$ cat src/rtl/controlador_vitais_if.sv
// Bundle between the state controller side and the vital-level tracker:
// time-base tick and state code in, level registers and death flag out.
interface controlador_vitais_if #(
  parameter int WIDTH = 4
);
  logic             tick;
  logic [3:0]       estado;
  logic [WIDTH-1:0] saciedade;
  logic [WIDTH-1:0] energia;
  logic [WIDTH-1:0] alegria;
  logic             morreu;

  modport master (
    output tick,
    output estado,
    input  saciedade,
    input  energia,
    input  alegria,
    input  morreu
  );

  modport slave (
    input  tick,
    input  estado,
    output saciedade,
    output energia,
    output alegria,
    output morreu
  );
endinterface

$ cat src/rtl/controlador_vitais.sv
// Vital-level tracker for the pet: saturating saciedade/energia/alegria
// counters updated on time-base ticks, with a sticky death flag that
// freezes everything until reset.
module controlador_vitais #(
  parameter int WIDTH       = 4,
  parameter int DECAY_TICKS = 4
) (
  input  logic               clk,
  input  logic               rst,
  controlador_vitais_if.slave bus
);

  localparam int               CW       = (DECAY_TICKS > 1) ? $clog2(DECAY_TICKS) : 1;
  localparam logic [WIDTH-1:0] MAX      = {WIDTH{1'b1}};
  localparam logic [CW-1:0]    CNT_LAST = CW'(DECAY_TICKS - 1);

  localparam logic [3:0] ST_DORMINDO   = 4'b0001;
  localparam logic [3:0] ST_COMENDO    = 4'b0010;
  localparam logic [3:0] ST_DANDO_AULA = 4'b0100;
  localparam logic [3:0] ST_MORTO      = 4'b1000;

  logic [WIDTH-1:0] saciedade_q, saciedade_d;
  logic [WIDTH-1:0] energia_q, energia_d;
  logic [WIDTH-1:0] alegria_q, alegria_d;
  logic             morreu_q, morreu_d;
  logic [CW-1:0]    cnt_q, cnt_d;

  logic             frozen_s;
  logic             advance_s;
  logic             decay_s;
  logic [1:0]       dec1_s;

  // Increment that sticks at MAX instead of wrapping.
  function automatic logic [WIDTH-1:0] sat_inc(input logic [WIDTH-1:0] v);
    if (v == MAX) begin
      sat_inc = MAX;
    end else begin
      sat_inc = v + WIDTH'(1);
    end
  endfunction

  // Decrement by 0..3 that sticks at zero instead of wrapping.
  function automatic logic [WIDTH-1:0] sat_dec(input logic [WIDTH-1:0] v,
                                               input logic [1:0]       amt);
    if ({1'b0, v} > (WIDTH+1)'(amt)) begin
      sat_dec = v - WIDTH'(amt);
    end else begin
      sat_dec = {WIDTH{1'b0}};
    end
  endfunction

  // Next-state computation for levels, decay counter and death flag.
  always_comb begin
    saciedade_d = saciedade_q;
    energia_d   = energia_q;
    alegria_d   = alegria_q;
    cnt_d       = cnt_q;

    // A dead pet or the MORTO state holds every level and the counter.
    frozen_s  = morreu_q | (bus.estado == ST_MORTO);
    advance_s = bus.tick & ~frozen_s;
    decay_s   = advance_s & (cnt_q == CNT_LAST);
    dec1_s    = decay_s ? 2'd1 : 2'd0;

    // Death looks at the registered levels, so it trails a zero by one edge.
    morreu_d = morreu_q | (saciedade_q == {WIDTH{1'b0}}) | (energia_q == {WIDTH{1'b0}});

    if (advance_s) begin
      if (decay_s) begin
        cnt_d = {CW{1'b0}};
      end else begin
        cnt_d = cnt_q + CW'(1);
      end

      case (bus.estado)
        ST_DORMINDO: begin
          energia_d   = sat_inc(energia_q);
          saciedade_d = sat_dec(saciedade_q, dec1_s);
          alegria_d   = sat_dec(alegria_q, dec1_s);
        end
        ST_COMENDO: begin
          saciedade_d = sat_inc(saciedade_q);
          energia_d   = sat_dec(energia_q, dec1_s);
          alegria_d   = sat_dec(alegria_q, dec1_s);
        end
        ST_DANDO_AULA: begin
          alegria_d   = sat_inc(alegria_q);
          energia_d   = sat_dec(energia_q, 2'd1 + dec1_s);
          saciedade_d = sat_dec(saciedade_q, dec1_s);
        end
        default: begin
          // IDLE and every unrecognised code share the plain decay.
          saciedade_d = sat_dec(saciedade_q, dec1_s);
          energia_d   = sat_dec(energia_q, dec1_s);
          alegria_d   = sat_dec(alegria_q, dec1_s);
        end
      endcase
    end else begin
      cnt_d = cnt_q;
    end
  end

  // State registers with synchronous reset to full levels and alive.
  always_ff @(posedge clk) begin
    if (rst) begin
      saciedade_q <= MAX;
      energia_q   <= MAX;
      alegria_q   <= MAX;
      morreu_q    <= 1'b0;
      cnt_q       <= {CW{1'b0}};
    end else begin
      saciedade_q <= saciedade_d;
      energia_q   <= energia_d;
      alegria_q   <= alegria_d;
      morreu_q    <= morreu_d;
      cnt_q       <= cnt_d;
    end
  end

  assign bus.saciedade = saciedade_q;
  assign bus.energia   = energia_q;
  assign bus.alegria   = alegria_q;
  assign bus.morreu    = morreu_q;

endmodule

$ cat src/flat_wrapper.sv
// flat-port wrapper written by rule: the top's interface ports become plain ports
module controlador_vitais_flat 
#(
  parameter int WIDTH       = 4,
  parameter int DECAY_TICKS = 4
)
  (clk, rst, bus_tick, bus_estado, bus_saciedade, bus_energia, bus_alegria, bus_morreu);
  controlador_vitais_if #(.WIDTH(WIDTH)) bus_i ();
  input  logic clk;
  input  logic rst;
  input wire logic [$bits(bus_i.tick)-1:0] bus_tick;
  input wire logic [$bits(bus_i.estado)-1:0] bus_estado;
  output wire logic [$bits(bus_i.saciedade)-1:0] bus_saciedade;
  output wire logic [$bits(bus_i.energia)-1:0] bus_energia;
  output wire logic [$bits(bus_i.alegria)-1:0] bus_alegria;
  output wire logic [$bits(bus_i.morreu)-1:0] bus_morreu;
  assign bus_i.tick = bus_tick;
  assign bus_i.estado = bus_estado;
  assign bus_saciedade = bus_i.saciedade;
  assign bus_energia = bus_i.energia;
  assign bus_alegria = bus_i.alegria;
  assign bus_morreu = bus_i.morreu;
  controlador_vitais #(.WIDTH(WIDTH), .DECAY_TICKS(DECAY_TICKS)) u_core (.clk(clk), .rst(rst), .bus(bus_i));
endmodule
$ cat config.mk
export PLATFORM = asap7
export DESIGN_NAME = controlador_vitais_flat
export DESIGN_NICKNAME = d
export VERILOG_FILES = /design/src/rtl/controlador_vitais_if.sv /design/src/rtl/controlador_vitais.sv /design/src/flat_wrapper.sv
export SDC_FILE = /design/constraint.sdc
export NUM_CORES = 1
export LEC_CHECK = 0
export ABC_AREA = 1
export BUFFER_PORTS_ARGS = -buffer_cell BUFx4_ASAP7_75t_R
export CAP_MARGIN = 20
export CELL_PAD_IN_SITES_DETAIL_PLACEMENT = 0
export CELL_PAD_IN_SITES_GLOBAL_PLACEMENT = 1
export CORE_AREA = 1 1 8.6 7.3
export CORNER = TC
export CTS_CLUSTER_DIAMETER = 30
export DETAILED_ROUTE_END_ITERATION = 8
export DIE_AREA = 0 0 9.6 8.3
export PLACE_DENSITY = 0.87
export SYNTH_ARGS = -nofsm -noshare
export SYNTH_HDL_FRONTEND = slang
export SYNTH_SLANG_ARGS = --single-unit
$ cat constraint.sdc
# times in ps, capacitances in fF
create_clock -name clk -period 340 [get_ports clk]
set_clock_uncertainty 10 [all_clocks]
set_input_delay 0 -clock clk [delete_from_list [all_inputs] [get_ports clk]]
set_output_delay 0 -clock clk [all_outputs]
set_load 2 [all_outputs]
$ cat asap7_excerpts/config.mk
# Some lines of asap7/config.mk
# A value set with ?= is a default, which the design's own settings replace.
export DONT_USE_CELLS          = *x1p*_ASAP7* *xp*_ASAP7*
export DONT_USE_CELLS          += SDF* ICG*
export IO_PLACER_H             ?= M4
export IO_PLACER_V             ?= M5
export PLACE_DENSITY ?= 0.60
export MIN_ROUTING_LAYER       ?= M2
export MIN_CLK_ROUTING_LAYER   ?= M4
export MAX_ROUTING_LAYER       ?= M7
$ cat asap7_excerpts/tech.lef
# Some lines of asap7/lef/asap7_tech_1x_201209.lef
LAYER M2
  TYPE ROUTING ;
  DIRECTION HORIZONTAL ;
  WIDTH 0.018 ;
  PITCH 0.045 0.036 ;
END M2
LAYER M3
  TYPE ROUTING ;
  DIRECTION VERTICAL ;
  PITCH 0.036 ;
  WIDTH 0.018 ;
END M3
LAYER M4
  TYPE ROUTING ;
  DIRECTION HORIZONTAL ;
  PITCH 0.048 ;
  WIDTH 0.024 ;
END M4
LAYER M5
  TYPE ROUTING ;
  DIRECTION VERTICAL ;
  PITCH 0.048 ;
  WIDTH 0.024 ;
END M5
LAYER M6
  TYPE ROUTING ;
  DIRECTION HORIZONTAL ;
  PITCH 0.064 ;
  WIDTH 0.032 ;
END M6
LAYER M7
  TYPE ROUTING ;
  DIRECTION VERTICAL ;
  PITCH 0.064 ;
  WIDTH 0.032 ;
  TYPE ROUTING ;
  DIRECTION VERTICAL ;
END M7
# Some lines of asap7/lef/asap7sc7p5t_28_R_1x_220121a.lef
SITE asap7sc7p5t
  CLASS CORE ;
  SIZE 0.054 BY 0.270 ;
END asap7sc7p5t
$ cat asap7_excerpts/setRC.tcl
# Some lines of asap7/setRC.tcl
# kohm/um and fF/um, for estimates until the routed wires are extracted.
set_layer_rc -layer M2 -resistance 4.62311E-02 -capacitance 1.84542E-01
set_layer_rc -layer M3 -resistance 3.63251E-02 -capacitance 1.53955E-01
set_layer_rc -layer M4 -resistance 2.03083E-02 -capacitance 1.89434E-01
set_layer_rc -layer M5 -resistance 1.93005E-02 -capacitance 1.71593E-01
set_layer_rc -layer M6 -resistance 1.18619E-02 -capacitance 1.76146E-01
set_layer_rc -layer M7 -resistance 1.25311E-02 -capacitance 1.47030E-01
set_wire_rc -signal -resistance 3.23151E-02 -capacitance 1.73323E-01
set_wire_rc -clock -resistance 5.13971E-02 -capacitance 1.44549E-01
$ cat asap7_excerpts/cells.lib
/* Parts of the Liberty data used for synthesis and timing (excerpt, values as in the source).
   Cells: for some kinds of gate, the type with the most instances after synthesis of the first run.
   Some cells of the worst setup path after synthesis of the first run are included. Some of that
   path's arcs have their delay table, in full. Where several tables fit an arc's edges, the slowest
   sets its delay; tables that set no delay on this path are left out. All files have the units and
   conditions of the first. Everything else is left out. */
/* asap7/lib/NLDM/asap7sc7p5t_INVBUF_RVT_TT_nldm_220122.lib.gz */
library (asap7sc7p5t_INVBUF_RVT_TT_nldm_211120) {
  delay_model : table_lookup;
  capacitive_load_unit (1,ff);
  leakage_power_unit : "1pW";
  time_unit : "1ps";
  voltage_unit : "1V";
  nom_temperature : 25;
  nom_voltage : 0.7;
  operating_conditions (PVT_0P7V_25C) {
    process : 1;
    temperature : 25;
    voltage : 0.7;
  }
  cell (INVx1_ASAP7_75t_R) {
    area : 0.04374;
    leakage_power () {
      value : 51.1588;
    }
    pin (Y) {
      direction : output;
      function : "!A";
      max_capacitance : 46.08;
    }
    pin (A) {
      direction : input;
      capacitance : 0.619928;
    }
  }
}
/* asap7/lib/NLDM/asap7sc7p5t_OA_RVT_TT_nldm_211120.lib.gz */
library (asap7sc7p5t_OA_RVT_TT_nldm_211120) {
  cell (OAI21x1_ASAP7_75t_R) {
    area : 0.11664;
    leakage_power () {
      value : 140.085;
    }
    pin (Y) {
      direction : output;
      function : "(!A1 * !A2) + (!B)";
      max_capacitance : 46.08;
    }
    pin (A1) {
      direction : input;
      capacitance : 1.1124;
    }
    pin (A2) {
      direction : input;
      capacitance : 0.952497;
    }
    pin (B) {
      direction : input;
      capacitance : 1.25069;
    }
  }
}
/* asap7/lib/NLDM/asap7sc7p5t_SEQ_RVT_TT_nldm_220123.lib */
library (asap7sc7p5t_SEQ_RVT_TT_nldm_220123) {
  lu_table_template (delay_template_7x7) {
    variable_1 : input_net_transition;
    variable_2 : total_output_net_capacitance;
  }
  cell (DFFHQNx1_ASAP7_75t_R) {
    area : 0.2916;
    leakage_power () {
      value : 229.737;
    }
    pin (QN) {
      direction : output;
      function : "IQN";
      max_capacitance : 46.08;
      timing () {
        related_pin : "CLK";
        timing_sense : non_unate;
        timing_type : rising_edge;
        cell_fall (delay_template_7x7) {
          index_1 ("5, 10, 20, 40, 80, 160, 320");
          index_2 ("0.72, 1.44, 2.88, 5.76, 11.52, 23.04, 46.08");
          values ( \
            "45.3965, 50.6291, 58.9449, 71.3712, 92.0028, 130.155, 205.035", \
            "47.1353, 52.3665, 60.6831, 73.1098, 93.7363, 131.906, 206.78", \
            "50.4067, 55.6394, 63.9543, 76.3841, 97.0178, 135.181, 210.049", \
            "56.0443, 61.2689, 69.5821, 82.014, 102.663, 140.816, 215.688", \
            "63.7522, 69.0054, 77.3232, 89.7627, 110.403, 148.556, 223.446", \
            "74.2208, 79.4393, 87.7537, 100.194, 120.85, 159.017, 233.905", \
            "88.24, 93.4425, 101.744, 114.199, 134.848, 173.039, 247.907" \
          );
        }
      }
    }
    pin (CLK) {
      direction : input;
      capacitance : 0.474736;
    }
    pin (D) {
      direction : input;
      capacitance : 0.558822;
    }
    ff (IQN,IQNN) {
      clocked_on : "CLK";
      next_state : "!D";
    }
  }
}
/* asap7/lib/NLDM/asap7sc7p5t_SIMPLE_RVT_TT_nldm_211120.lib.gz */
library (asap7sc7p5t_SIMPLE_RVT_TT_nldm_211120) {
  lu_table_template (delay_template_7x7_x1) {
    variable_1 : input_net_transition;
    variable_2 : total_output_net_capacitance;
  }
  cell (NAND2x1_ASAP7_75t_R) {
    area : 0.08748;
    leakage_power () {
      value : 91.2355;
    }
    pin (Y) {
      direction : output;
      function : "(!A) + (!B)";
      max_capacitance : 46.08;
    }
    pin (A) {
      direction : input;
      capacitance : 0.990183;
    }
    pin (B) {
      direction : input;
      capacitance : 0.990331;
    }
  }
  cell (NOR2x1_ASAP7_75t_R) {
    area : 0.08748;
    leakage_power () {
      value : 82.0628;
    }
    pin (Y) {
      direction : output;
      function : "(!A * !B)";
      max_capacitance : 46.08;
    }
    pin (A) {
      direction : input;
      capacitance : 1.00136;
    }
    pin (B) {
      direction : input;
      capacitance : 1.01718;
    }
  }
  cell (XOR2x1_ASAP7_75t_R) {
    area : 0.17496;
    pin (Y) {
      direction : output;
      function : "(A * !B) + (!A * B)";
      max_capacitance : 46.08;
      timing () {
        related_pin : "A";
        timing_sense : positive_unate;
        timing_type : combinational;
        when : "!B";
        cell_fall (delay_template_7x7_x1) {
          index_1 ("5, 10, 20, 40, 80, 160, 320");
          index_2 ("0.72, 1.44, 2.88, 5.76, 11.52, 23.04, 46.08");
          values ( \
            "22.7864, 24.7863, 28.1198, 33.7224, 43.6956, 62.6645, 100.07", \
            "24.0572, 26.0569, 29.4054, 35.0159, 44.995, 63.9771, 101.44", \
            "26.6104, 28.6239, 31.9587, 37.5857, 47.5796, 66.5601, 104.014", \
            "31.2756, 33.2903, 36.6917, 42.2852, 52.2467, 71.2231, 108.682", \
            "38.1039, 40.2698, 43.8331, 49.706, 59.9939, 79.1314, 116.459", \
            "48.0274, 50.3862, 54.1987, 60.3702, 70.9122, 90.1642, 127.797", \
            "62.6256, 65.3163, 69.4612, 76.2373, 87.1686, 106.471, 144.08" \
          );
        }
      }
    }
    pin (A) {
      direction : input;
      capacitance : 1.519;
    }
    pin (B) {
      direction : input;
      capacitance : 1.52258;
    }
  }
}
Word level (Yosys, flattened, before mapping) --
Cells that the tools add are included. W data, S select, Z words.
Word-level totals: output and inout port bits 13, input bits 7, register bits 15, word-level logic and storage cells 46
Cells by class: add/subtract/negate cells 9, bitwise logic cells 6, mux-type cells 12, reduce and logical (&&, ||, !) cells 2, magnitude comparators 4, equality and inequality tests 8
Operator list (number):
- $mux W4 | 9
- $eq A4 B4 Y1 const B | 4
- $gt A4 B2 Y1 | 4
- $sub A4 B2 Y4 | 4
- $add A4 B1 Y4 const B | 3
- $logic_not A4 Y1 | 2
- $pmux W4 S2 | 1
- $eq A4 B1 Y1 const B | 1
- $eq A4 B2 Y1 const B | 1
- $eq A4 B3 Y1 const B | 1
- $or A1 B1 Y1 | 3
- $add A1 B2 Y2 const A | 1
- $add A2 B1 Y2 const B | 1
- $and A1 B1 Y1 | 2
- $eq A2 B2 Y1 const B | 1
- $mux W2 | 1
- $mux W1 | 1
- $not A1 Y1 | 1

Depth between registers and ports, before layout --
Gate-level depths: netlist of the first run.
depth after elaboration 10, depth in mapped cells 10, depth with buffers taken out 9

Worst setup path after synthesis of the first run --
Ideal clock, no wire load.
path type reg2reg, start point register u_core.morreu_q (netlist: u_core.bus.morreu), end point register u_core.energia_q[2] (netlist: u_core.bus.energia[2]), setup slack 71.1 ps, stages on the path, launching flop included 9, library setup time 20.2 ps, path buffers 0, clock period less this slack 268.9 ps, data arrival time 238.7 ps, data required time 309.8 ps, cells stage by stage DFFHQNx1 -> NAND2x1 -> AOI21x1 -> NAND2x2 -> NOR2x1 -> XOR2x1 -> OAI21x1 -> OAI21x1 -> NAND2x2
On the way: word-level cells in the longest chain between the ends 9, elaborated cells on any way between the ends 13, those cells by class 3 x add/sub; 2 x order compare; 4 x mux; 4 x bitwise
Ends and longest elaborated chain:
- from (decl) | RTL line controlador_vitais.sv:25 | logic morreu_q, morreu_d;
- from (signal assigned) | RTL line controlador_vitais.sv:115 | morreu_q <= morreu_d;
- $or A1 B1 Y1 * | RTL line controlador_vitais.sv:60 | frozen_s = morreu_q | (bus.estado == ST_MORTO);
- $not A1 Y1 * | RTL line controlador_vitais.sv:61 | advance_s = bus.tick & ~frozen_s;
- $and A1 B1 Y1 * | RTL line controlador_vitais.sv:61
- $and A1 B1 Y1 | RTL line controlador_vitais.sv:62 | decay_s = advance_s & (cnt_q == CNT_LAST);
- $mux W1 | RTL line controlador_vitais.sv:63 | dec1_s = decay_s ? 2'd1 : 2'd0;
- $add A1 B2 Y2 | RTL line controlador_vitais.sv:88 | energia_d = sat_dec(energia_q, 2'd1 + dec1_s);
- $sub A4 B2 Y4 / $gt A4 B2 Y1 (equally long branches) | RTL line controlador_vitais.sv:46, controlador_vitais.sv:45
- $mux W4 | RTL line controlador_vitais.sv:45 | if ({1'b0, v} > (WIDTH+1)'(amt)) begin
- $pmux W4 S2 | RTL line controlador_vitais.sv:75 | case (bus.estado)
- to (signal assigned) | RTL line controlador_vitais.sv:113 | energia_q <= energia_d;
- to (decl) | RTL line controlador_vitais.sv:23 | logic [WIDTH-1:0] energia_q, energia_d;
Every way passes the cells marked *; elsewhere a longest branch is shown, timed or not. A chain may end at the register's enable or synchronous reset.

Worst setup path in the final report of the first run --
Same ends and word-level chain as after synthesis.

Cells and area after synthesis of the first run, for the excerpt's cell types --
Instances and area:
- INVx1 | number 29, area of all instances 1.268 um^2
- NAND2x1 | number 21, area of all instances 1.837 um^2
- OAI21x1 | number 20, area of all instances 2.333 um^2
- NOR2x1 | number 16, area of all instances 1.400 um^2
- DFFHQNx1 | number 15, area of all instances 4.374 um^2
- XOR2x1 | number 1, area of all instances 0.175 um^2
- other types (19) | number 79, area of all instances 8.092 um^2
- all cells | number 181, area of all instances 19.479 um^2

Cell delays on the worst setup path before layout of the first run --
Ideal clock, no wire load.
Launch: path type reg2reg, launch clock arrival 0.0 ps
Arc by arc:
- DFFHQNx1 | arc CLK to QN, edges rise to fall, input transition 0.0 ps, load 2.82 fF, cell delay 56.9 ps
- NAND2x1 | arc A to Y, edges fall to rise, input transition 34.6 ps, load 2.33 fF, cell delay 27.6 ps
- AOI21x1 | arc B to Y, edges rise to fall, input transition 31.9 ps, load 6.10 fF, cell delay 29.7 ps
- NAND2x2 | arc B to Y, edges fall to rise, input transition 42.7 ps, load 4.38 fF, cell delay 27.2 ps
- NOR2x1 | arc B to Y, edges rise to fall, input transition 30.7 ps, load 3.49 fF, cell delay 25.4 ps
- XOR2x1 | arc A to Y, edges fall to fall, input transition 30.0 ps, load 1.10 fF, cell delay 30.0 ps
- OAI21x1 | arc A1 to Y, edges fall to rise, input transition 18.0 ps, load 0.95 fF, cell delay 15.3 ps
- OAI21x1 | arc A2 to Y, edges rise to fall, input transition 18.4 ps, load 2.04 fF, cell delay 15.0 ps
- NAND2x2 | arc B to Y, edges fall to rise, input transition 22.3 ps, load 0.56 fF, cell delay 11.8 ps
End of the path: data arrival time 238.7 ps, data required time 309.8 ps, setup slack 71.1 ps

==> summary.md, run 1 <==
| Metric | Value |
|---|---|
| Status | finished, final reports clean |
| Vias in the first global route | 1420 |
| Dpl hpwl | 300 um |
| Hold Crit Class | input port to flop |
| CTS tree | done |
| Share of layout cells above drive strength 1 | 0.308 |
| Initial DRC Count | 13 |
| Layout Cells excl Fill | 247 |
| Maximum VDD drop | 2.16 mV |
| Worst R2R Setup Slack | 46 ps |
| Synth Cell Area | 19.5 um2 |
| Total GRT Usage | 0.0627 |
| Xor/xnor share of the synthesized area | 0.0501 |
| Crit path time final | 294 ps |
| First-pass GRT wire length | 630 um |
| Final setup fails | 0 |
| Hold_buf cts | 2 |
| Avg Inst Size Synth | 0.108 um2 |
| Fin. Hold Viols | 0 |
| Seq/Total Area, Yosys | 0.225 |
| Dpl cells | 241 |
| Most frequent cells in the layout | 29 x INVx1, 21 x NAND2x1, 20 x OAI21x1, 19 x BUFx4, 16 x NOR2x1 |
| Routed WL | 377 um |
| PwrDens | 6130 mW/mm2 |
| Crit path capture | u_core.bus.energia[2] |
| Nets | 209 |
| Flop pwr share | 0.422 |
| Starting Density | 0.415 |
| Unrepaired setup endpoints after global routing | false |
| Largest net degree at the start of global routing | 15 |
| Synthesized instance count | 181 |
| Most frequent cell on the critical path | OAI21x1 |
| Largest area contributor in the netlist | DFFHQNx1 |
| DIE HEIGHT | 8.30 um |
| Die area | 79.7 um2 |
| Total Power | 0.000140 W |
| Clock-pin slew on the worst setup and hold paths | 31 ps |
| CP required | 363 ps |
| Deepest clock path buffer count | 2 |
| FP Rows | 23 |
| Worst R2R Start | u_core.bus.morreu |
| Int Power | 0.0000953 W |
| Leak pwr | 21.3 nW |
| Commonest non-fill, non-tap cell in the layout | INVx1 |
| I/O pin count | 20 |
| Worst setup SP type | flop |
| PostCTS Resize Cnt | 0 |
| Delay-heaviest family, CP | simple AND/OR/NAND/NOR gates |
| Combinational group share of total power | 0.293 |
| M3 global-route usage | 0.114 |
| Number of synthesis warnings | 1 |
| M2 WL | 168 um |
| Post-place instance area | 22.3 um2 |
| Vias | 1488 |
| Beginning of the worst hold path | rst |
| Fmax achieved | 3400 MHz |
| IO buf count | 19 |
| FF-to-FF path depth | 9 |
| Post-synthesis adder-cell area fraction | 0 |
| Grt M4 use | 0.0216 |
| Post-synth cell types | 25 |
| Seq cells post-synth | 15 |
| Final Max Slew Viols | 0 |
| Syn Nets | 188 |
| CTS Sinks | 15 |
| Final Cell Area | 22.9 um2 |
| Main combinational cell family by area after synthesis | compound AO/OA/AOI/OAI gates |
| Post-synthesis compound-gate area fraction | 0.318 |
| N_diodes | 0 |
| GRT Residual Overflow | 0 |
| Post-DR wirelength/cell | 1.53 um |
| Via/cell ratio | 6.02 |
| Total setup buffers inserted after CTS | 0 |
| Most used routing layer | M2 |
| Period utilization | 0.866 |
| Crit path max fanout | 7 |
| Setup_tns | 0 ps |
| Total of max-cap violations | 0 |
| GPL Wtd Cong | 0.523 |
| DRC violations left | 0 |
| Clock root buffer | BUFx2 |
| Pre-antenna DRT Iters | 2 |
| Slew headroom | 0.765 |
| Crit path cell chain | NAND2x1, INVx2, OAI21x1, NOR2x1, AOI21x1, OAI21x1, NOR2x1, OAI21x1, NAND2x2 |
| CP max stage delay | 67 ps |
| CP arrival | 317 ps |
| Worst Setup SP | u_core.bus.morreu |
| Crit Reg-Reg Endpoint | u_core.bus.energia[2] |
| Slew @ Worst Pin | 75.2 ps |
| Share of the synthesized area in the top cell type | 0.225 |
| M2 Track Usage GR | 0.159 |
| Core Area | 46.9 um2 |
| Crit path depth | 9 |
| ANT nets after route | 0 |
| Area contributors post-synth | DFFHQNx1 22%, OAI21x1 12%, NAND2x1 9.4%, NOR2x1 7.2%, INVx1 6.5% |
| Switching share of power | 0.321 |
| Simple-Gate Fraction of Synth Area | 0.305 |
| Total CTS buffers | 3 |
| Area delta synth->final | 17.5% |
| Final core occ | 0.488 |
| DR WL M3 | 167 um |
| Crit-path slowest cell | DFFHQNx1 |
| H-tree lvl count | 1 |
| Clock group share of total power | 0.285 |
| Crit. End Element | flop |
| Sw power | 0.0000451 W |
| M4 WL | 31 um |
| Clock latency on the worst-skew pair | 44 ps |
| Bufs and invs on worst path | 1 |
| CP Class | flop to flop |
| Die width | 9.60 um |
synth_stat cells (all sizes together):
cell,count
INV,31
AOI21,8
OAI21,20
XOR2,4
NOR2,17
AND4,1
NAND3,1
NOR3,1
DFFHQN,15
AND2,8
OA211,4
BUF,7
OA21,12
XNOR2,2
OR3,5
NAND2,23
AO21,14
AND3,8
registers in the layout, summed over array words and instances (netlist names):
name                  cells
u_core.bus.morreu         1
u_core.bus.alegria        4
u_core.bus.saciedade      4
u_core.cnt_q              2
u_core.bus.energia        4
layout make-up:
class	instances	area, um2
Sequential cell	15	4.37
Clock buffer	4	0.423
Tap cell	46	1.34
Inverter	31	1.39
Timing Repair Buffer	23	2.26
Fill cell	264	24.1
Multi-Input combinational cell	128	13.1
worst min-delay path by stage:
stage	to	slack [ps]	cells past startpoint
floorplan	u_core.bus.alegria[1]	22	3
global placement	u_core.bus.alegria[2]	30	3
detailed placement	u_core.bus.alegria[1]	29	3
CTS	u_core.bus.alegria[3]	0.2	3
global route	u_core.bus.alegria[3]	0.2	3
finish	u_core.bus.alegria[3]	0.7	3
worst reg2reg max path, stage by stage (launching register included):
cell and delay [ps]:
DFFHQNx1 67, NAND2x1 29, INVx2 13, OAI21x1 23, NOR2x1 47, AOI21x1 27, OAI21x1 21, NOR2x1 18
OAI21x1 15, NAND2x2 13
power groups by stage:
stage	sequential [W]	combinational, W	clock [W]
final	0.0000593	0.0000411	0.0000400
after CTS	0.0000593	0.0000413	0.0000404
after global placement	0.0000615	0.0000407	0
after detailed placement	0.0000615	0.0000408	0
after floorplan	0.0000590	0.0000357	0
after global routing	0.0000595	0.0000432	0.0000419
per-stage QoR:
step	hold slack, ps	setup WS (ps)
2_1_floorplan	22.2	71.1
3_3_place_gp	29.9	52.7
3_5_place_dp	28.9	47.6
4_1_cts	0.242	46.0
5_1_grt	0.228	30.2
6_report	0.660	45.6
metal layers:
layer,up-vias,part of all wire
M7,-,0
M6,0,0
M5,0,0.027
M4,14,0.082
M3,58,0.44
M2,794,0.45
M1,622,-
cells by family after synthesis:
logic type / count (synthesis)
simple gates: 64
xor+xnor: 6
flops: 15
buf+inv: 38
compound gates: 58
Power figures use the tool's default switching activity.
==> inputs of run 2 (changes only) <==
--- a/config.mk
+++ b/config.mk
@@ -10,12 +10,14 @@
 export CAP_MARGIN = 20
 export CELL_PAD_IN_SITES_DETAIL_PLACEMENT = 0
 export CELL_PAD_IN_SITES_GLOBAL_PLACEMENT = 1
-export CORE_AREA = 1 1 8.6 7.3
+export CORE_AREA = 1 1 8.5 7.2
 export CORNER = TC
+export CTS_BUF_LIST = BUFx8_ASAP7_75t_R
 export CTS_CLUSTER_DIAMETER = 30
 export DETAILED_ROUTE_END_ITERATION = 8
-export DIE_AREA = 0 0 9.6 8.3
-export PLACE_DENSITY = 0.87
+export DIE_AREA = 0 0 9.5 8.2
+export MAX_ROUTING_LAYER = M5
+export PLACE_DENSITY = 0.89
 export SYNTH_ARGS = -nofsm -noshare
 export SYNTH_HDL_FRONTEND = slang
 export SYNTH_SLANG_ARGS = --single-unit
==> summary.md, run 2 (synthesis results as in run 1) <==
| Metric | Value |
|---|---|
| Status | finished, final reports clean |
| CTS tree | done |
| DRC violations left | 0 (unchanged) |
| CTS Sinks | 15 (unchanged) |
| Unrepaired setup endpoints after global routing | false |
| Die width | 9.50 um (-1.0%) |
| Nets | 209 (unchanged) |
| Hold depth | 3 (unchanged) |
| Initial DRC Count | 17 (+4) |
| PostCTS Resize Cnt | 0 (unchanged) |
| DIE HEIGHT | 8.20 um (-1.2%) |
| Core Area | 44.3 um2 (-5.7%) |
| Final setup fails | 0 (unchanged) |
| Most frequent cells in the layout | 29 x INVx1, 21 x NAND2x1, 20 x OAI21x1, 19 x BUFx4, 16 x NOR2x1 |
| Final core occ | 0.519 (+0.0319) |
| Total CTS buffers | 3 (unchanged) |
| H-tree lvl count | 1 (unchanged) |
| Dpl hpwl | 293 um (-2.4%) |
| GRT Residual Overflow | 0 (unchanged) |
| Via/cell ratio | 6.09 (+1.2%) |
| Crit path time final | 289 ps (-5.60 ps) |
| Maximum VDD drop | 2.49 mV (+15%) |
| FF-to-FF path depth | 9 (unchanged) |
| Share of layout cells above drive strength 1 | 0.308 (unchanged) |
| ANT nets after route | 0 (unchanged) |
| Hold Crit Class | input port to flop |
| Crit. End Element | flop |
| Final Max Slew Viols | 0 (unchanged) |
| Fin. Hold Viols | 0 (unchanged) |
| Largest net degree at the start of global routing | 15 (unchanged) |
| GPL Wtd Cong | 0.597 (+14%) |
| Clock-pin slew on the worst setup and hold paths | 13 ps (-18 ps) |
| Crit path max fanout | 7 (unchanged) |
| Slew @ Worst Pin | 74.9 ps (-0.221 ps) |
| Setup_tns | 0 ps (unchanged) |
| First-pass GRT wire length | 632 um (+0.32%) |
| Leak pwr | 21.5 nW (+1.2%) |
| Commonest non-fill, non-tap cell in the layout | INVx1 |
| Worst hold margin | 3.55 ps (+2.89 ps) |
| Clock root buffer | BUFx8 |
| Total setup buffers inserted after CTS | 0 (unchanged) |
| Clock latency on the worst-skew pair | 44 ps (about the same) |
| Pre-antenna DRT Iters | 2 (unchanged) |
| CP required | 363 ps (about the same) |
| CP arrival | 312 ps (-5 ps) |
| Multi-input gate area | 13.1 um2 (unchanged) |
| Slew headroom | 0.766 (about the same) |
| Filler Cells Inserted | 265 (+0.38%) |
| Post-DR wirelength/cell | 1.51 um (-0.79%) |
| Vias in the first global route | 1402 (-1.3%) |
| Hold_buf cts | 2 (unchanged) |
| Fmax achieved | 3460 MHz (+1.9%) |
| Deepest clock path buffer count | 2 (unchanged) |
| FP Rows | 22 (-4.3%) |
| Total of max-cap violations | 0 (unchanged) |
| CP Class | flop to flop |
| N_diodes | 0 (unchanged) |
| Area delta synth->final | 18.0% |
| Period utilization | 0.849 (-0.0165) |
| Vias | 1493 (+0.34%) |
| PwrDens | 6570 mW/mm2 (+7.1%) |
| Register area | 4.37 um2 (unchanged) |
| Total GRT Usage | 0.0821 (+0.0194) |
| Starting Density | 0.440 (+0.0251) |
| Routed WL | 371 um (-1.6%) |
| I/O pin count | 20 (unchanged) |
| Worst setup SP type | flop |
| IO buf count | 19 (unchanged) |
| Die area | 77.9 um2 (-2.2%) |
==> run 2: cell types whose count changed in the layout (fill, tap and decap cells not counted), sizes merged <==
cell / previous run / this run
BUF: 27 / 26
INV: 31 / 32
==> run 2: layout make-up <==
type / count / area share
Clock buffer: 3 / 0.0228
Clock inverter: 1 / 0.00254
Inverter: 31 / 0.0602
Multi-Input combinational cell: 128 / 0.570
Sequential cell: 15 / 0.190
Tap cell: 44 / 0.0558
Timing Repair Buffer: 23 / 0.0983
==> run 2: worst paths after layout <==
| path | startpoint | to | slack (ps) |
|---|---|---|---|
| worst max-delay path | u_core.bus.morreu | u_core.bus.energia[2] | 51 |
| worst min-delay path | rst | u_core.bus.alegria[3] | 4 |
| worst max register to register | u_core.bus.morreu | u_core.bus.energia[2] | 51 |
| worst min register to register | u_core.cnt_q[0] | u_core.cnt_q[0] | 65 |
==> run 2: through the flow <==
stage                     instance area [um2]  cells  setup WS (ps)  power [W]
final                                    23.0    245           51.2   0.000151
after floorplan                          19.5    181           71.1  0.0000947
after detailed placement                 22.3    239           46.6   0.000102
after global placement                   22.3    239           53.9   0.000102
after CTS                                23.0    245           51.8   0.000152
after global routing                     23.0    245           39.4   0.000156
==> run 2: report_power, final <==
part	switching [W]	total [W]	internal, W
sequential	0.00000437	0.0000599	0.0000556
combinational	0.0000220	0.0000411	0.0000190
clock	0.0000193	0.0000500	0.0000307
total	0.0000457	0.000151	0.000105
==> run 2: per-layer routing <==
metal,global-route usage,up-vias,wire length [um]
M1,-,622,-
M2,0.154,806,168
M3,0.118,56,170
M4,0.0249,9,28
M5,0.00993,0,4
M6,-,0,0
M7,-,-,0
==> run 2: worst max-delay path: stages (launching register included) <==
cell and delay [ps]:
DFFHQNx1 63, NAND2x1 30, INVx2 13, OAI21x1 22
NOR2x1 45, AOI21x1 26, OAI21x1 21, NOR2x1 18
OAI21x1 15, NAND2x2 13
==> inputs of run 3 (changes only) <==
--- a/config.mk
+++ b/config.mk
@@ -5,17 +5,17 @@
 export SDC_FILE = /design/constraint.sdc
 export NUM_CORES = 1
 export LEC_CHECK = 0
-export ABC_AREA = 1
+export ABC_AREA = 0
 export BUFFER_PORTS_ARGS = -buffer_cell BUFx4_ASAP7_75t_R
 export CAP_MARGIN = 20
 export CELL_PAD_IN_SITES_DETAIL_PLACEMENT = 0
 export CELL_PAD_IN_SITES_GLOBAL_PLACEMENT = 1
-export CORE_AREA = 1 1 8.5 7.2
+export CORE_AREA = 1 1 8.3 7.1
 export CORNER = TC
 export CTS_BUF_LIST = BUFx8_ASAP7_75t_R
 export CTS_CLUSTER_DIAMETER = 30
 export DETAILED_ROUTE_END_ITERATION = 8
-export DIE_AREA = 0 0 9.5 8.2
+export DIE_AREA = 0 0 9.3 8.1
 export MAX_ROUTING_LAYER = M5
 export PLACE_DENSITY = 0.89
 export SYNTH_ARGS = -nofsm -noshare
==> constraint.sdc (replaced) <==
# times in ps, capacitances in fF
create_clock -name clk -period 300 [get_ports clk]
set_clock_uncertainty 10 [all_clocks]
set_input_delay 0 -clock clk [delete_from_list [all_inputs] [get_ports clk]]
set_output_delay 0 -clock clk [all_outputs]
set_load 2 [all_outputs]
==> summary.md, run 3 <==
| Metric | Value |
|---|---|
| CP required | 329 ps (-34 ps) |
| Total CTS buffers | 3 (unchanged) |
| Leak pwr | 23.1 nW (+7.0%) |
| Total GRT Usage | 0.0932 (+0.0112) |
| Status | finished, final reports clean |
| Maximum VDD drop | 2.69 mV (+8.0%) |
| Synth async-reset ratio | 0 (unchanged) |
| Final worst setup slack | 28.0 ps (-23.2 ps) |
| Final Max Slew Viols | 0 (unchanged) |
| Dpl cells | 227 (-5.0%) |
| Layout Cells excl Fill | 233 (-4.9%) |
| FF-to-FF path depth | 6 (-3) |
| Number of synthesis warnings | 1 (unchanged) |
| Vias | 1637 (+9.6%) |
| Most frequent cells in the layout | 21 x INVx1, 19 x BUFx4, 15 x DFFHQNx1, 13 x AO21x1, 11 x BUFx3 |
| Count leader, synth | INVx1 |
| Worst setup SP type | flop |
| Worst R2R Setup Slack | 28 ps (-23 ps) |
| Slew @ Worst Pin | 98.6 ps (+23.7 ps) |
| Initial DRC Count | 28 (+11) |
| Pre-antenna DRT Iters | 2 (unchanged) |
| Switching share of power | 0.279 (-0.0237) |
| Setup_tns | 0 ps (unchanged) |
| Crit path time final | 272 ps (-16.8 ps) |
| Beginning of the worst hold path | rst |
| Worst R2R Start | u_core.bus.morreu |
| H-tree lvl count | 1 (unchanged) |
| Die width | 9.30 um (-2.1%) |
| Starting Density | 0.439 (-0.00110) |
| Top FF cell, synth | DFFHQNx1 |
| Combinational group share of total power | 0.244 (-0.028) |
| Syn Nets | 170 (-9.6%) |
| Post-synth top cells | 21 x INVx1, 15 x DFFHQNx1, 13 x AO21x1 |
| Sw power | 0.0000451 W (-1.3%) |
| Clock group share of total power | 0.355 (+0.024) |
| Dpl hpwl | 335 um (+14%) |
| Hold_buf cts | 2 (unchanged) |
| Synth Cell Area | 18.9 um2 (-3.1%) |
| Crit path max fanout | 12 (+5) |
| DP Worst Slack | 27.6 ps (-19.0 ps) |
| Clock latency on the worst-skew pair | 44 ps (about the same) |
| PwrDens | 7040 mW/mm2 (+7.2%) |
| Nets | 197 (-5.7%) |
| Area delta synth->final | 21.8% |
| Share of the synthesized area in the top cell type | 0.232 (+0.00729) |
| CTS Sinks | 15 (unchanged) |
| Largest area contributor in the netlist | DFFHQNx1 |
| Share of layout cells above drive strength 1 | 0.397 (+0.0884) |
| ANT nets after route | 0 (unchanged) |
| GRT Residual Overflow | 0 (unchanged) |
| Routed WL | 438 um (+18%) |
| Fmax achieved | 3680 MHz (+6.2%) |
| FP Rows | 22 (unchanged) |
| Total of max-cap violations | 0 (unchanged) |
| Final setup fails | 0 (unchanged) |
| Total setup buffers inserted after CTS | 0 (unchanged) |
| Hold Crit Class | input port to flop |
| Die area | 75.3 um2 (-3.3%) |
| CP arrival | 301 ps (-11 ps) |
| Post-synth cell types | 40 (+60%) |
| Worst hold margin | 3.26 ps (-0.290 ps) |
| Seq cells post-synth | 15 (unchanged) |
| Clock root buffer | BUFx8 |
| IO buf count | 19 (unchanged) |
| Deepest clock path buffer count | 2 (unchanged) |
| Post-DR wirelength/cell | 1.88 um (+24%) |
| CP Class | flop to flop |
| Hold depth | 4 (+1) |
| CTS tree | done |
| Core Area | 43.0 um2 (-2.9%) |
| Commonest non-fill, non-tap cell in the layout | INVx1 |
| Crit Reg-Reg Endpoint | u_core.bus.energia[1] |
| Fin. Hold Viols | 0 (unchanged) |
| GPL Wtd Cong | 0.608 (+1.8%) |
| Largest net degree at the start of global routing | 15 (unchanged) |
| DRC violations left | 0 (unchanged) |
| Slew headroom | 0.692 (-0.0741) |
| Clock-pin slew on the worst setup and hold paths | 14 ps (about the same) |
| Unrepaired setup endpoints after global routing | false |
| Vias in the first global route | 1538 (+9.7%) |
| I/O pin count | 20 (unchanged) |
| First-pass GRT wire length | 707 um (+12%) |
| Int Power | 0.000117 W (+11%) |
| Crit. End Element | flop |
| Via/cell ratio | 7.03 (+15%) |
| PostCTS Resize Cnt | 0 (unchanged) |
| Period utilization | 0.907 (+0.0572) |
| Area contributors post-synth | DFFHQNx1 23%, AO21x1 6.0%, OAI21x1 4.9%, INVx1 4.9%, AND3x1 4.6% |
| Seq/Total Area, Yosys | 0.232 (+0.00729) |
| Worst hold path endpoint | u_core.cnt_q[1] |
| Synthesized instance count | 163 (-9.9%) |
| Flop pwr share | 0.401 (+0.004) |
| N_diodes | 0 (unchanged) |
| DIE HEIGHT | 8.10 um (-1.2%) |
| Avg Inst Size Synth | 0.116 um2 (+7.6%) |
## run 3: cell count changes in the layout (fill, tap and decap cells not counted), sizes merged, moves of 4 or more
cell   delta
OA21      -5
NOR2     -14
XOR2      -4
OR2       +7
AO221     +6
BUF       +9
AOI21     -4
OAI21    -12
OR3       +6
INV       -9
AND4      +5
NAND2    -15
## run 3: layer usage
layer,global-route usage,up-vias,wire length [um]
M1,-,644,-
M2,0.160,870,171
M3,0.147,106,221
M4,0.0200,17,32
M5,0.0192,0,13
M6,-,0,0
M7,-,-,0
## run 3: how the worst max path moves through the flow
| stage | start | endpoint | slack, ps | cells after the start |
|---|---|---|---|---|
| final | u_core.bus.morreu | u_core.bus.energia[1] | 28 | 6 |
| after global routing | u_core.bus.morreu | u_core.bus.energia[1] | 21 | 6 |
| after detailed placement | u_core.bus.morreu | u_core.bus.alegria[1] | 28 | 6 |
| after global placement | u_core.bus.morreu | u_core.bus.alegria[1] | 31 | 6 |
| after CTS | u_core.bus.morreu | u_core.bus.energia[1] | 30 | 6 |
| after floorplan | u_core.cnt_q[0] | u_core.bus.saciedade[1] | 31 | 5 |
## run 3: power by group through the flow
stage / Clock [W] / Combinational [W] / Sequential [W]
floorplan: 0 / 0.0000277 / 0.0000664
global placement: 0 / 0.0000380 / 0.0000665
finish: 0.0000575 / 0.0000394 / 0.0000649
CTS: 0.0000578 / 0.0000393 / 0.0000649
detailed placement: 0 / 0.0000387 / 0.0000666
global route: 0.0000598 / 0.0000408 / 0.0000650
## run 3: cell type report
cell class,instances,area [um2]
multi-input cells,116,12.7
repair buffers,32,3.05
well taps,44,1.28
fillers,230,20.0
inverters,22,0.977
clock buffers,3,0.525
clock inverters,1,0.0583
flip-flops and latches,15,4.37
## run 3: kinds of logic (layout without fill, tap and decap cells)
family	count (synthesis)	in the layout	share of synthesized area
fa+ha+maj	1	1	0.00696
flops	15	15	0.232
buf+inv	32	58	0.0943
simple gates	58	58	0.296
compound gates	54	54	0.345
xor+xnor	3	3	0.0263
## run 3: metrics by stage
| stage | total power, W | cell area [um2] | utilization |
|---|---|---|---|
| floorplan | 0.0000941 | 18.9 | - |
| global placement | 0.000105 | 22.2 | 0.518 |
| detailed placement | 0.000105 | 22.2 | 0.518 |
| CTS | 0.000162 | 23.0 | 0.535 |
| global route | 0.000166 | 23.0 | 0.535 |
| finish | 0.000162 | 23.0 | 0.535 |
## run 3: critical path, cell delays in order (launching register included)
cell	delay, ps
DFFHQNx1	59
AND2x2	28
OA31x2	39
BUFx3	35
AND3x1	21
OR4x1	36
AO221x2	37
